==> config.mk <==
export PLATFORM = asap7
export DESIGN_NAME = irq_ctrl
export DESIGN_NICKNAME = d
export VERILOG_FILES = /design/src/rtl/irq_ctrl.sv
export SDC_FILE = /design/constraint.sdc
export NUM_CORES = 1
export LEC_CHECK = 0
export ABC_AREA = 1
export BUFFER_PORTS_ARGS = -buffer_cell BUFx4_ASAP7_75t_R
export CAP_MARGIN = 20
export CELL_PAD_IN_SITES_DETAIL_PLACEMENT = 1
export CELL_PAD_IN_SITES_GLOBAL_PLACEMENT = 2
export CORE_MARGIN = 2
export CORE_UTILIZATION = 35
export CORNER = WC
export CTS_CLUSTER_SIZE = 20
export DETAILED_ROUTE_END_ITERATION = 12
export PLACE_DENSITY_LB_ADDON = 0.3
export SYNTH_ARGS = -nofsm -noshare
export SYNTH_HDL_FRONTEND = slang
export SYNTH_SLANG_ARGS = --single-unit
==> constraint.sdc <==
# times in ps, capacitances in fF
create_clock -name CLK -period 540 [get_ports CLK]
set_input_delay 81 -clock CLK [delete_from_list [all_inputs] [get_ports CLK]]
set_output_delay 81 -clock CLK [all_outputs]
set_load 1 [all_outputs]
==> src/rtl/irq_ctrl.sv <==
// irq_ctrl: latches interrupt codes, requests the highest-priority enabled one,
// and tracks a single in-service interrupt until end-of-interrupt.
// Optional feature macro: IRQ_MASK_EN adds a loadable mask register with
// MASK_WE/MASK_DIN ports. Without it every code is always enabled.
module irq_ctrl #(
  parameter logic [15:0] VEC_BASE  = 16'hFF00,
  parameter int unsigned VEC_SHIFT = 1
) (
  input  logic        CLK,
  input  logic        RST,
  input  logic        IRQ,
  input  logic [3:0]  IC,
  input  logic        IE,
  input  logic        INT_ACK,
  input  logic        EOI,
`ifdef IRQ_MASK_EN
  input  logic        MASK_WE,
  input  logic [15:0] MASK_DIN,
`endif
  output logic        INT_REQ,
  output logic [15:0] VEC,
  output logic [3:0]  ACTIVE,
  output logic        IN_SVC,
  output logic [15:0] PENDING
);

  localparam int unsigned NCODE = 16;
  localparam int unsigned CW    = 4;

  typedef enum logic [1:0] {
    IDLE    = 2'd0,
    REQ     = 2'd1,
    SERVICE = 2'd2
  } state_e;

  state_e           state_q, state_d;
  logic [CW-1:0]    sel_q, sel_d;
  logic             int_req_q, int_req_d;
  logic [15:0]      vec_q, vec_d;
  logic [CW-1:0]    active_q, active_d;
  logic             in_svc_q, in_svc_d;
  logic [NCODE-1:0] pending_q, pending_d;

  logic [NCODE-1:0] mask_w;
  logic [NCODE-1:0] eligible;
  logic             any_elig;
  logic [CW-1:0]    first_idx;
  logic [15:0]      first_vec;
  logic [NCODE-1:0] clr_bits;
  logic [NCODE-1:0] set_bits;

`ifdef IRQ_MASK_EN
  logic [NCODE-1:0] mask_q, mask_d;

  // Mask load; new value takes part in selection from the following cycle.
  always_comb begin
    mask_d = mask_q;
    if (MASK_WE) mask_d = MASK_DIN;
  end

  // Mask register, all codes enabled out of reset.
  always_ff @(posedge CLK) begin
    if (RST) mask_q <= 16'hFFFF;
    else     mask_q <= mask_d;
  end

  assign mask_w = mask_q;
`else
  localparam logic [NCODE-1:0] MASK_ALL = 16'hFFFF;
  assign mask_w = MASK_ALL;
`endif

  // Lowest-index eligible code wins; its vector wraps modulo 2^16.
  always_comb begin
    eligible  = pending_q & mask_w;
    any_elig  = |eligible;
    first_idx = '0;
    for (int i = NCODE - 1; i >= 0; i--) begin
      if (eligible[i]) first_idx = CW'(i);
    end
    first_vec = VEC_BASE + (16'(first_idx) << VEC_SHIFT);
  end

  // Next-state, output and pending-bit logic.
  always_comb begin
    state_d   = state_q;
    sel_d     = sel_q;
    int_req_d = int_req_q;
    vec_d     = vec_q;
    active_d  = active_q;
    in_svc_d  = in_svc_q;
    clr_bits  = '0;
    set_bits  = '0;

    case (state_q)
      IDLE: begin
        if (IE && any_elig) begin
          state_d   = REQ;
          sel_d     = first_idx;
          int_req_d = 1'b1;
          vec_d     = first_vec;
        end
      end
      REQ: begin
        if (INT_ACK) begin
          state_d   = SERVICE;
          clr_bits  = NCODE'(1) << sel_q;
          active_d  = sel_q;
          in_svc_d  = 1'b1;
          int_req_d = 1'b0;
        end else if (!IE || !mask_w[sel_q]) begin
          state_d   = IDLE;
          int_req_d = 1'b0;
        end
      end
      SERVICE: begin
        if (EOI) begin
          state_d  = IDLE;
          in_svc_d = 1'b0;
        end
      end
      default: begin
        state_d   = IDLE;
        int_req_d = 1'b0;
        in_svc_d  = 1'b0;
      end
    endcase

    // A strobe arriving with the ack of the same code re-arms it.
    if (IRQ) set_bits = NCODE'(1) << IC;
    pending_d = (pending_q & ~clr_bits) | set_bits;
  end

  // State and output registers; reset discards everything.
  always_ff @(posedge CLK) begin
    if (RST) begin
      state_q   <= IDLE;
      sel_q     <= '0;
      int_req_q <= 1'b0;
      vec_q     <= '0;
      active_q  <= '0;
      in_svc_q  <= 1'b0;
      pending_q <= '0;
    end else begin
      state_q   <= state_d;
      sel_q     <= sel_d;
      int_req_q <= int_req_d;
      vec_q     <= vec_d;
      active_q  <= active_d;
      in_svc_q  <= in_svc_d;
      pending_q <= pending_d;
    end
  end

  assign INT_REQ = int_req_q;
  assign VEC     = vec_q;
  assign ACTIVE  = active_q;
  assign IN_SVC  = in_svc_q;
  assign PENDING = pending_q;

endmodule
# Word level (Yosys, flattened, before mapping)
# Memories as Yosys holds them, arrays and structs flattened. A register that Yosys moved wholly into a read port is not among the register bits.
# Cells that the tools add are included.
# W data, S select, Z words.
# totals
reg_bits,44
romBits,16
inputBits,10
output_inout_bits,38
memories,1
# classes
n_addsub,1
n_lt_le_gt_ge,1
eq_ne,6
shifts,2
n_mux,34
bitwise,5
n_reduce_logical,11
# memory_table
name,depth,width,read_ports,rd_clocked_by_memory_dff,wr,line,text
(name not given),16,1,1,1,0,111,end else if (!IE || !mask_w[sel_q]) begin
# ops
op,n
$mux W4,18
$mux W16,3
$shl A1 B4 Y16 const A,2
$and A16 B16 Y16,1
$not A16 Y16,1
$or A16 B16 Y16,1
$reduce_or A16 Y1,1
$add A9 B6 Y10 const A,1
$reduce_and A3 Y1,3
$mux W2,4
$mux W1,6
$ne A2 B2 Y1 const B,3
$pmux W1 S3,2
$pmux W2 S3,1
$lt A4 B5 Y1 const B,1
$reduce_and A2 Y1,2
$ne A3 B3 Y1 const B,1
$eq A2 B1 Y1 const B,1
$eq A2 B2 Y1 const B,1
$logic_not A1 Y1,2
$logic_not A2 Y1,1
$not A1 Y1,2
$logic_and A1 B1 Y1,1
$logic_or A1 B1 Y1,1

# Logic depth before layout (Yosys ltp)
# Gate-level depths: netlist (run 1).
# logic_depth
depth_word,18
depth_mapped,10
depth_no_buf,10

# Least setup slack after synthesis (run 1)
# No wires, ideal clock.
# synth_path
path_type,reg-to-reg
from,"reg pending_q[4], in the netlist PENDING[4]"
to,reg sel_q[1]
arrival_time_ps,341.4
slack_ps,168.6
path_stages_with_launch,11
n_path_buf,0
path_cell_list,DFFHQNx1 AND2x4 AND2x4 AND2x4 INVx4 OAI21x1 INVx2 AND2x4 INVx4 AO21x1 AOI21x1
# synth_via
elab_chain_cells,5
word_cells_on_any_way,8
cone_classes,mux (5); reduce/logical (3)
# synth_lines
element,line,text
start: declaration,42,"logic [NCODE-1:0] pending_q, pending_d;"
start signal: assignment,151,pending_q <= pending_d;
$mux W4 (5 in series),79,if (eligible[i]) first_idx = CW'(i);
end signal: assignment,146,sel_q <= sel_d;
end: declaration,37,"logic [CW-1:0] sel_q, sel_d;"
# Several ways; a longest one is shown, not always the timed one.
# A chain may end at the register's enable or synchronous reset.

# Worst setup path after layout (run 1)
# layout_path
from,"reg pending_q[4], in the netlist PENDING[4]"
to,reg sel_q[2]
# Same word-level chain as after synthesis.

==> metrics.cfg, run 1 <==
[timing]
hold_violations = 0
post-route-period-util_pct = 72.00
tightest_slew_ps = 124.2
period_needed_ps = 388.8
rsz0062_at_grt = no
fin_tns_setup_ps = 0
maxSlewViolCount = 0
fmax_ghz = 2.572
maxSlewHeadroom_pct = 61.18
setup_viol_count_final = 0
fin_skew_ps = 5.935

[layout]
multi_input_area_um2 = 12.22
seq_area_um2 = 8.456
num-nets-final = 254
diodes = 0
num-fill-cells = 442
final_layout_size_suffix_gt1_share_pct = 29.92
syn_to_final_growth_pct = 23.79
fin_area_um2 = 29.51

[power_and_ir_drop]
peakVddDrop_mv = 0.7809
powerDensity_nw_per_um2 = 3924
leakage_nw = 450.3

[worst_hold_path]
hold_end = INT_REQ$_SDFFE_PP0P_
hp-class = in -> reg
holdPathStages = 2
hold_path_startpoint = RST

[synthesis]
synth-seq-cells = 29
synth_area_um2 = 23.84
synth.avg_cell_area_um2 = 0.1157
yosysTopAreaCellShare_pct = 35.47
ys_warn_count = 1
synth_cells = 206
synthTopCellsByArea = DFFHQNx1 (35%), AOI21x1 (12%), AO21x1 (8.8%)
synth_top_area_cell = DFFHQNx1
ys_types = 21
seq_area_frac_synth_pct = 35.47

[global_route]
grt_use_total_pct = 4.763
grt_max_degree = 23
overflow = 0
grt_pass1_wl_um = 916
grt_pass1_vias = 1809

[floorplan]
core.rowCount = 29
ios = 48
start_util_pct = 37.34
dieHeight_um = 12.25
core-area_um2 = 63.85
die-width_um = 12.25
fp.dieArea_um2 = 150.1

[critical_path]
critPathArrivalTime_ps = 442
criticalPathCategory = reg -> reg
r2r_start = PENDING[4]$_SDFF_PP0_
crit_fanout = 6
startpoint_type = flop
r2r_end = sel_q[2]$_SDFFE_PP0P_
reg2reg_depth = 10
cp-end-kind = flop
r2r_slack_ps = 151
crit_required_ps = 593

[clock_network]
cts_tree = built
clk_latency_ps = 74
cts_setup_buffers = 0
cts_buffers = 5
clock-sinks = 29
htree_levels = 2
clock_tree.buffer_depth = 2
cts_hold_buf = 0
root_buffer = BUFx2
cts_resized = 0
cts.clk_slew.worst_paths_ps = 42

[detailed_routing]
routed-wl-m4_um = 45
wl_m2_um = 229
postRouteAntennaNets = 0
vias = 1816
viasPerCell = 6.013
totalWireLength_um = 570
routedWlPerCell_um = 1.887
drt-initial-drc-count = 66
drc_errors = 0
dr.pass1.iters = 3
wl_m3_um = 268

[placed_design]
placed_area_um2 = 28.96
port_buffers = 43
post-dp-hpwl_um = 479.2
routabilityCongestion = 0.5388

[outcome]
run_status = finished clean

[run]
maxCapViolCount = 0

-- state kept, by name, summed over array words and instances, names as in the netlist --
register and flops:
PENDING 16, ACTIVE 4, sel_q 3, VEC 2, state_q 2, INT_REQ 1, IN_SVC 1
-- cell usage after synthesis --
master / count
AND2x2: 2
BUFx2: 15
TIELOx1: 1
AND3x1: 15
AND4x1: 3
OA211x2: 1
DFFHQNx1: 29
OAI21x1: 6
OR3x1: 1
AO21x1: 24
AOI211x1: 1
OR4x1: 1
INVx1: 41
AND2x4: 5
OA21x2: 12
NAND2x1: 5
AOI21x1: 24
NOR2x1: 1
INVx4: 2
INVx2: 1
OR5x1: 16
-- worst max path at each step --
stage                     slack, ps                    end                  start  cells past startpoint
after CTS                       148  sel_q[2]$_SDFFE_PP0P_  PENDING[4]$_SDFF_PP0_                     10
final                           151  sel_q[2]$_SDFFE_PP0P_  PENDING[4]$_SDFF_PP0_                     10
after global routing            135  sel_q[2]$_SDFFE_PP0P_  PENDING[4]$_SDFF_PP0_                     10
after global placement          161  sel_q[2]$_SDFFE_PP0P_  PENDING[4]$_SDFF_PP0_                     10
after floorplan                 169  sel_q[1]$_SDFFE_PP0P_  PENDING[4]$_SDFF_PP0_                     10
after detailed placement        154  sel_q[1]$_SDFFE_PP0P_  PENDING[4]$_SDFF_PP0_                     10
-- kinds of logic after synthesis --
family / after synthesis / synth area share (%)
AOI/OAI and AO/OA: 68 / 29.85
buffers and inverters: 59 / 13.09
and+or+nand+nor: 49 / 21.41
DFF: 29 / 35.47
other: 1 / 0.1835
-- worst max-delay path, cell delays in order, from the launching register on --
cell	delay (ps)
DFFHQNx1	106
AND2x4	46
AND2x4	30
AND2x4	30
INVx4	10
OAI21x1	17
INVx2	19
AND2x4	39
INVx4	16
AO21x1	36
AOI21x1	19
-- metal layers --
layer | vias to the layer above | part of all wire (%) | global-route usage [%]
M7 | - | 0 | 0
M6 | 0 | 0 | 0
M5 | 0 | 4.7 | 1.908
M4 | 31 | 7.9 | 2.071
M3 | 75 | 47 | 9.477
M2 | 940 | 40 | 9.705
M1 | 770 | - | -
-- cell type report --
| cell class | instances | share of cell area (%) |
|---|---|---|
| Multi-Input combinational cell | 117 | 41.40 |
| Sequential cell | 29 | 28.66 |
| Timing Repair Buffer | 43 | 14.87 |
| Inverter | 44 | 6.868 |
| Tap cell | 58 | 5.731 |
| Clock buffer | 7 | 1.877 |
| Tie cell | 4 | 0.5929 |
-- where the power goes --
group / internal [mW] / total [mW] / switching (mW)
clock: 0.0114 / 0.0277 / 0.0163
combinational: 0.0160 / 0.0316 / 0.0152
sequential: 0.0540 / 0.0565 / 0.00246
total: 0.0813 / 0.116 / 0.0340
-- metrics by stage --
step / hold slack [ps] / power, mW / instances / util (%) / worst slack (ps)
2_1_floorplan: 87.63 / 0.08079 / 209 / - / 168.6
3_3_place_gp: 94.06 / 0.09068 / 295 / 45.35 / 161.2
3_5_place_dp: 95.78 / 0.09068 / 295 / 45.35 / 154.4
4_1_cts: 58.31 / 0.1168 / 302 / 46.22 / 148.3
5_1_grt: 58.89 / 0.1201 / 302 / 46.22 / 135.0
6_report: 59.89 / 0.1158 / 302 / 46.22 / 151.2
-- layout by cell type (no fill, tap or decap), drive strengths merged, types with 6 or more instances in the layout --
cell type	count
AND2	7
OR5	16
OAI21	6
OA21	12
AOI21	24
AND3	15
BUF	50
AO21	24
INV	44
DFFHQN	29
Note: power is estimated with default switching activity, not from simulation.
==> run 2, diff against run 1 <==
--- a/config.mk
+++ b/config.mk
@@ -11,7 +11,7 @@
 export CELL_PAD_IN_SITES_DETAIL_PLACEMENT = 1
 export CELL_PAD_IN_SITES_GLOBAL_PLACEMENT = 2
 export CORE_MARGIN = 2
-export CORE_UTILIZATION = 35
+export CORE_UTILIZATION = 32
 export CORNER = WC
 export CTS_CLUSTER_SIZE = 20
 export DETAILED_ROUTE_END_ITERATION = 12
==> constraint.sdc (replaced) <==
# times in ps, capacitances in fF
create_clock -name CLK -period 390 [get_ports CLK]
set_input_delay 58.5 -clock CLK [delete_from_list [all_inputs] [get_ports CLK]]
set_output_delay 58.5 -clock CLK [all_outputs]
set_load 1 [all_outputs]
==> run 2 against run 1 <==
Clock-buffer cell count is 1 higher. Clock power increased by 88%. Critical path depth unchanged. Hold slack worse by 25 ps. Clock skew increased by 1.1 ps. Worst setup slack lost 130 ps. First-iteration DRC count down 62%. Largest power group unchanged. Power increased by 52%. Final area rose by 5.6%. Die area up 6.3%. Highest routed layer unchanged. Register-to-register slack worse by 130 ps. Sequential cell count is the same.
==> metrics.cfg, run 2 (same netlist as run 1, synthesis figures left out) <==
[layout]
layout_commonest_cell = BUFx4
diodes = 0
utilization_pct = 43.63
syn_to_final_growth_pct = 30.71
largest_reg_flops = 16
num-nets-final = 271
num-fill-cells = 491
mostFrequentLayoutCells = BUFx4 (43), INVx1 (41), DFFHQNx1 (29)
final_layout_size_suffix_gt1_share_pct = 34.73

[detailed_routing]
routed-wl-m4_um = 49
routedWlPerCell_um = 1.806
wl_m3_um = 280
vias = 1931
dr.pass1.iters = 2
viasPerCell = 5.960
postRouteAntennaNets = 0
drt-initial-drc-count = 25
wl_m2_um = 229
drc_errors = 0
totalWireLength_um = 585

[floorplan]
core-area_um2 = 71.41
dieHeight_um = 12.63
start_util_pct = 33.38
ios = 48
die-width_um = 12.63
core.rowCount = 31
fp.dieArea_um2 = 159.5

[clock_network]
cts_tree = built
clock-sinks = 29
htree_levels = 2
cts.clk_slew.worst_paths_ps = 45
root_buffer = BUFx2
cts_resized = 0
clock_tree.buffer_depth = 2
clk_latency_ps = 75
cts_hold_buf = 0
cts_buffers = 5
cts_setup_buffers = 0

[critical_path]
crit_path_max_incr_delay_ps = 94
cpMostUsedCell = AND2x4
cp.buffers_inverters = 3
crit_fanout = 5
crit_chain = AND2x2, AND2x4, AND2x4, INVx4, OAI21x1, INVx2, AND2x4, INVx4, AO21x1, AOI21x1
critPathArrivalTime_ps = 427
criticalPathCategory = reg -> reg
cp_slowest_cell = DFFHQNx1
cp_top_family = simple AND/OR/NAND/NOR gates
cp-end-kind = flop
startpoint_type = flop
crit_required_ps = 444

[timing]
tightest_slew_ps = 125.7
post-route-period-util_pct = 95.59
maxSlewHeadroom_pct = 60.72
maxSlewViolCount = 0
fin_tns_setup_ps = 0
hold_violations = 0
setup_viol_count_final = 0
fmax_ghz = 2.682
period_needed_ps = 372.8
rsz0062_at_grt = no
fin_skew_ps = 7.046

[power_and_ir_drop]
powerDensity_nw_per_um2 = 5635
leakage_nw = 481.8
peakVddDrop_mv = 1.138

[outcome]
run_status = finished clean

[global_route]
grt_use_total_pct = 4.589
grt_max_degree = 23
grt_pass1_wl_um = 955
overflow = 0
grt_pass1_vias = 1889

[placed_design]
routabilityCongestion = 0.5479
post-dp-hpwl_um = 501.5
port_buffers = 43

[run]
maxCapViolCount = 0

[worst_hold_path]
hp-class = in -> reg

run 2: cell types whose count changed in the layout (fill, tap and decap cells not counted), sizes merged:
cell / delta
BUF: +18
run 2: worst paths after layout:
check | start | end | slack, ps | cells after the start
max | PENDING[6]$_SDFF_PP0_ | sel_q[2]$_SDFFE_PP0P_ | 17 | 10
min | RST | INT_REQ$_SDFFE_PP0P_ | 34 | 2
max reg2reg | PENDING[6]$_SDFF_PP0_ | sel_q[2]$_SDFFE_PP0P_ | 17 | 10
min reg2reg | VEC[4]$_SDFFE_PP0P_ | VEC[4]$_SDFFE_PP0P_ | 95 | 1
run 2: metrics by stage:
stage                     setup slack, ps  hold slack, ps  total power, mW  area (um2)  cells
after floorplan                     18.62           71.72           0.1117       23.97    209
after global placement              23.41           94.69           0.1260       30.02    312
after detailed placement            16.05           95.95           0.1262       30.02    312
after CTS                           9.836           33.97           0.1764       30.87    320
after global routing                3.720           32.58           0.1820       31.16    324
final                               17.21           34.41           0.1756       31.16    324
run 2: cell type report:
cell class / count / area (um2) / share of cell area (%)
inverter: 44 / 2.027 / 6.504
tie: 4 / 0.1750 / 0.5615
multi-input combinational: 117 / 12.22 / 39.21
sequential: 29 / 8.456 / 27.14
timing repair buffer: 60 / 5.628 / 18.06
tap: 62 / 1.808 / 5.803
clock buffer: 8 / 0.8456 / 2.714
run 2: report_power, final:
group	internal [mW]	switching (mW)
logic	0.0233	0.0221
clock network	0.0289	0.0234
registers	0.0747	0.00278
run 2: per-layer routing:
layer  share of wire, %  vias to the layer above  GRT usage, %
M1                    -                      805             -
M5                  4.1                        0         1.885
M2                   39                     1015         9.248
M3                   48                       84         9.040
M6                    0                        0             0
M7                    0                        -             0
M4                  8.4                       27         2.182
==> run 3, diff against run 2 <==
--- a/config.mk
+++ b/config.mk
@@ -10,9 +10,9 @@
 export CAP_MARGIN = 20
 export CELL_PAD_IN_SITES_DETAIL_PLACEMENT = 1
 export CELL_PAD_IN_SITES_GLOBAL_PLACEMENT = 2
-export CORE_MARGIN = 2
-export CORE_UTILIZATION = 32
+export CORE_UTILIZATION = 33
 export CORNER = WC
+export CTS_BUF_LIST = BUFx2_ASAP7_75t_R
 export CTS_CLUSTER_SIZE = 20
 export DETAILED_ROUTE_END_ITERATION = 12
 export PLACE_DENSITY_LB_ADDON = 0.3
==> constraint.sdc (replaced) <==
# times in ps, capacitances in fF
create_clock -name CLK -period 390 [get_ports CLK]
set_input_delay 39 -clock CLK [delete_from_list [all_inputs] [get_ports CLK]]
set_output_delay 39 -clock CLK [all_outputs]
set_load 1 [all_outputs]
==> run 3 against run 2 <==
Global-route usage increased by 1.7 points. Combinational power decreased by 2%. Non-clock buffer count down 3. Sequential power barely moved. Critical path type unchanged. Worst setup slack worse by 6.8 ps. Power shrank 9.2%. Hold slack worse by 19 ps. Clock skew rose by 1.3 ps. Final cell count shrank 0.93%.
==> metrics.cfg, run 3 (same netlist as run 1, synthesis figures left out) <==
[clock_network]
cts_tree = built
cts_hold_buf = 0
clock_tree.buffer_depth = 2
clk_latency_ps = 76
cts.clk_slew.worst_paths_ps = 45
cts_buffers = 5
root_buffer = BUFx2
clock-sinks = 29
cts_resized = 0
htree_levels = 2

[detailed_routing]
routedWlPerCell_um = 1.679
drt-initial-drc-count = 25
drc_errors = 0
totalWireLength_um = 539
postRouteAntennaNets = 0
vias = 1855
viasPerCell = 5.779
dr.pass1.iters = 2

[floorplan]
dieHeight_um = 10.50
die-width_um = 10.50
core.rowCount = 31
ios = 48
start_util_pct = 33.81
core-area_um2 = 70.51
fp.dieArea_um2 = 110.2

[critical_path]
criticalPathCategory = reg -> reg
cp-end-kind = flop
crit_fanout = 6
crit_required_ps = 445
critPathArrivalTime_ps = 435
startpoint_type = flop

[global_route]
grt_pass1_vias = 1827
grt_use_total_pct = 6.279
grt_max_degree = 22
grt_pass1_wl_um = 868
overflow = 0

[placed_design]
post-dp-hpwl_um = 452.2
port_buffers = 43
routabilityCongestion = 0.5384

[timing]
setup_viol_count_final = 0
period_needed_ps = 379.6
post-route-period-util_pct = 97.34
hold_ws_ps = 15.69
fin_skew_ps = 8.353
maxSlewViolCount = 0
rsz0062_at_grt = no
maxSlewHeadroom_pct = 40.56
hold_violations = 0
tightest_slew_ps = 190.2
fmax_ghz = 2.634
fin_tns_setup_ps = 0

[layout]
mostFrequentLayoutCells = BUFx4 (43), INVx1 (41), DFFHQNx1 (29)
final_layout_size_suffix_gt1_share_pct = 33.98
num-fill-cells = 478
num-nets-final = 268
largest_reg_flops = 16
multi_input_area_um2 = 12.22
syn_to_final_growth_pct = 28.56
layout_commonest_cell = BUFx4
seq_area_um2 = 8.456
diodes = 0
utilization_pct = 43.47

[power_and_ir_drop]
leakage_nw = 469.6
peakVddDrop_mv = 1.139
power_mw = 0.1595
powerDensity_nw_per_um2 = 5203

[outcome]
run_status = finished clean

[worst_hold_path]
hp-class = in -> reg

[run]
maxCapViolCount = 0

[run 3: cell count changes in the layout (fill, tap and decap cells not counted), sizes merged]
| cell | change |
|---|---|
| BUF | -5 |
| INV | +2 |
[run 3: layout make-up]
class,count,share of cell area [%]
clock buffer,6,1.427
tap,62,5.899
sequential,29,27.59
inverter,44,6.613
timing repair buffer,57,17.65
multi-input combinational,117,39.87
tie,4,0.5709
clock inverter,2,0.3806
[run 3: path summary, 6_finish.rpt]
check                         from                      to  slack, ps  cells after the start
min reg2reg    VEC[4]$_SDFFE_PP0P_     VEC[4]$_SDFFE_PP0P_         96                      1
min                          IC[1]  PENDING[12]$_SDFF_PP0_         16                      3
max reg2reg  PENDING[7]$_SDFF_PP0_   sel_q[1]$_SDFFE_PP0P_         10                     10
max          PENDING[7]$_SDFF_PP0_   sel_q[1]$_SDFFE_PP0P_         10                     10
[run 3: stage by stage]
step	instance area (um2)	cells	setup WS [ps]
floorplan	23.97	209	18.62
global placement	30.02	312	23.52
detailed placement	30.02	312	14.10
CTS	30.57	320	7.264
global route	30.65	321	1.971
finish	30.65	321	10.37
[run 3: metal layers]
metal | share of wire (%) | wire [um] | vias up | global-route usage (%)
M7 | 0 | 0 | - | 0
M6 | 0 | 0 | 0 | 0
M5 | 3.7 | 20 | 0 | 2.562
M4 | 6.5 | 35 | 30 | 2.094
M3 | 48 | 257 | 86 | 12.39
M2 | 42 | 225 | 940 | 13.56
M1 | - | - | 799 | -
[run 3: critical path: stages, from the launching register on]
cell,delay [ps]
DFFHQNx1,95
AND2x2,44
AND2x4,29
AND2x4,30
INVx4,10
OAI21x1,18
INVx2,19
AND2x4,40
INVx4,16
AO21x1,36
AOI21x1,19
[run 3: power breakdown]
part / internal, mW / switching, mW
Combinational: 0.0228 / 0.0216
Sequential: 0.0747 / 0.00288
Clock: 0.0132 / 0.0238
Total: 0.111 / 0.0483
[run 3: timing repair]
action | CTS | global route
endpoints found under the setup margin | 0 | 2
setup buffers | 0 | 1
hold endpoints to repair | 0 | 0
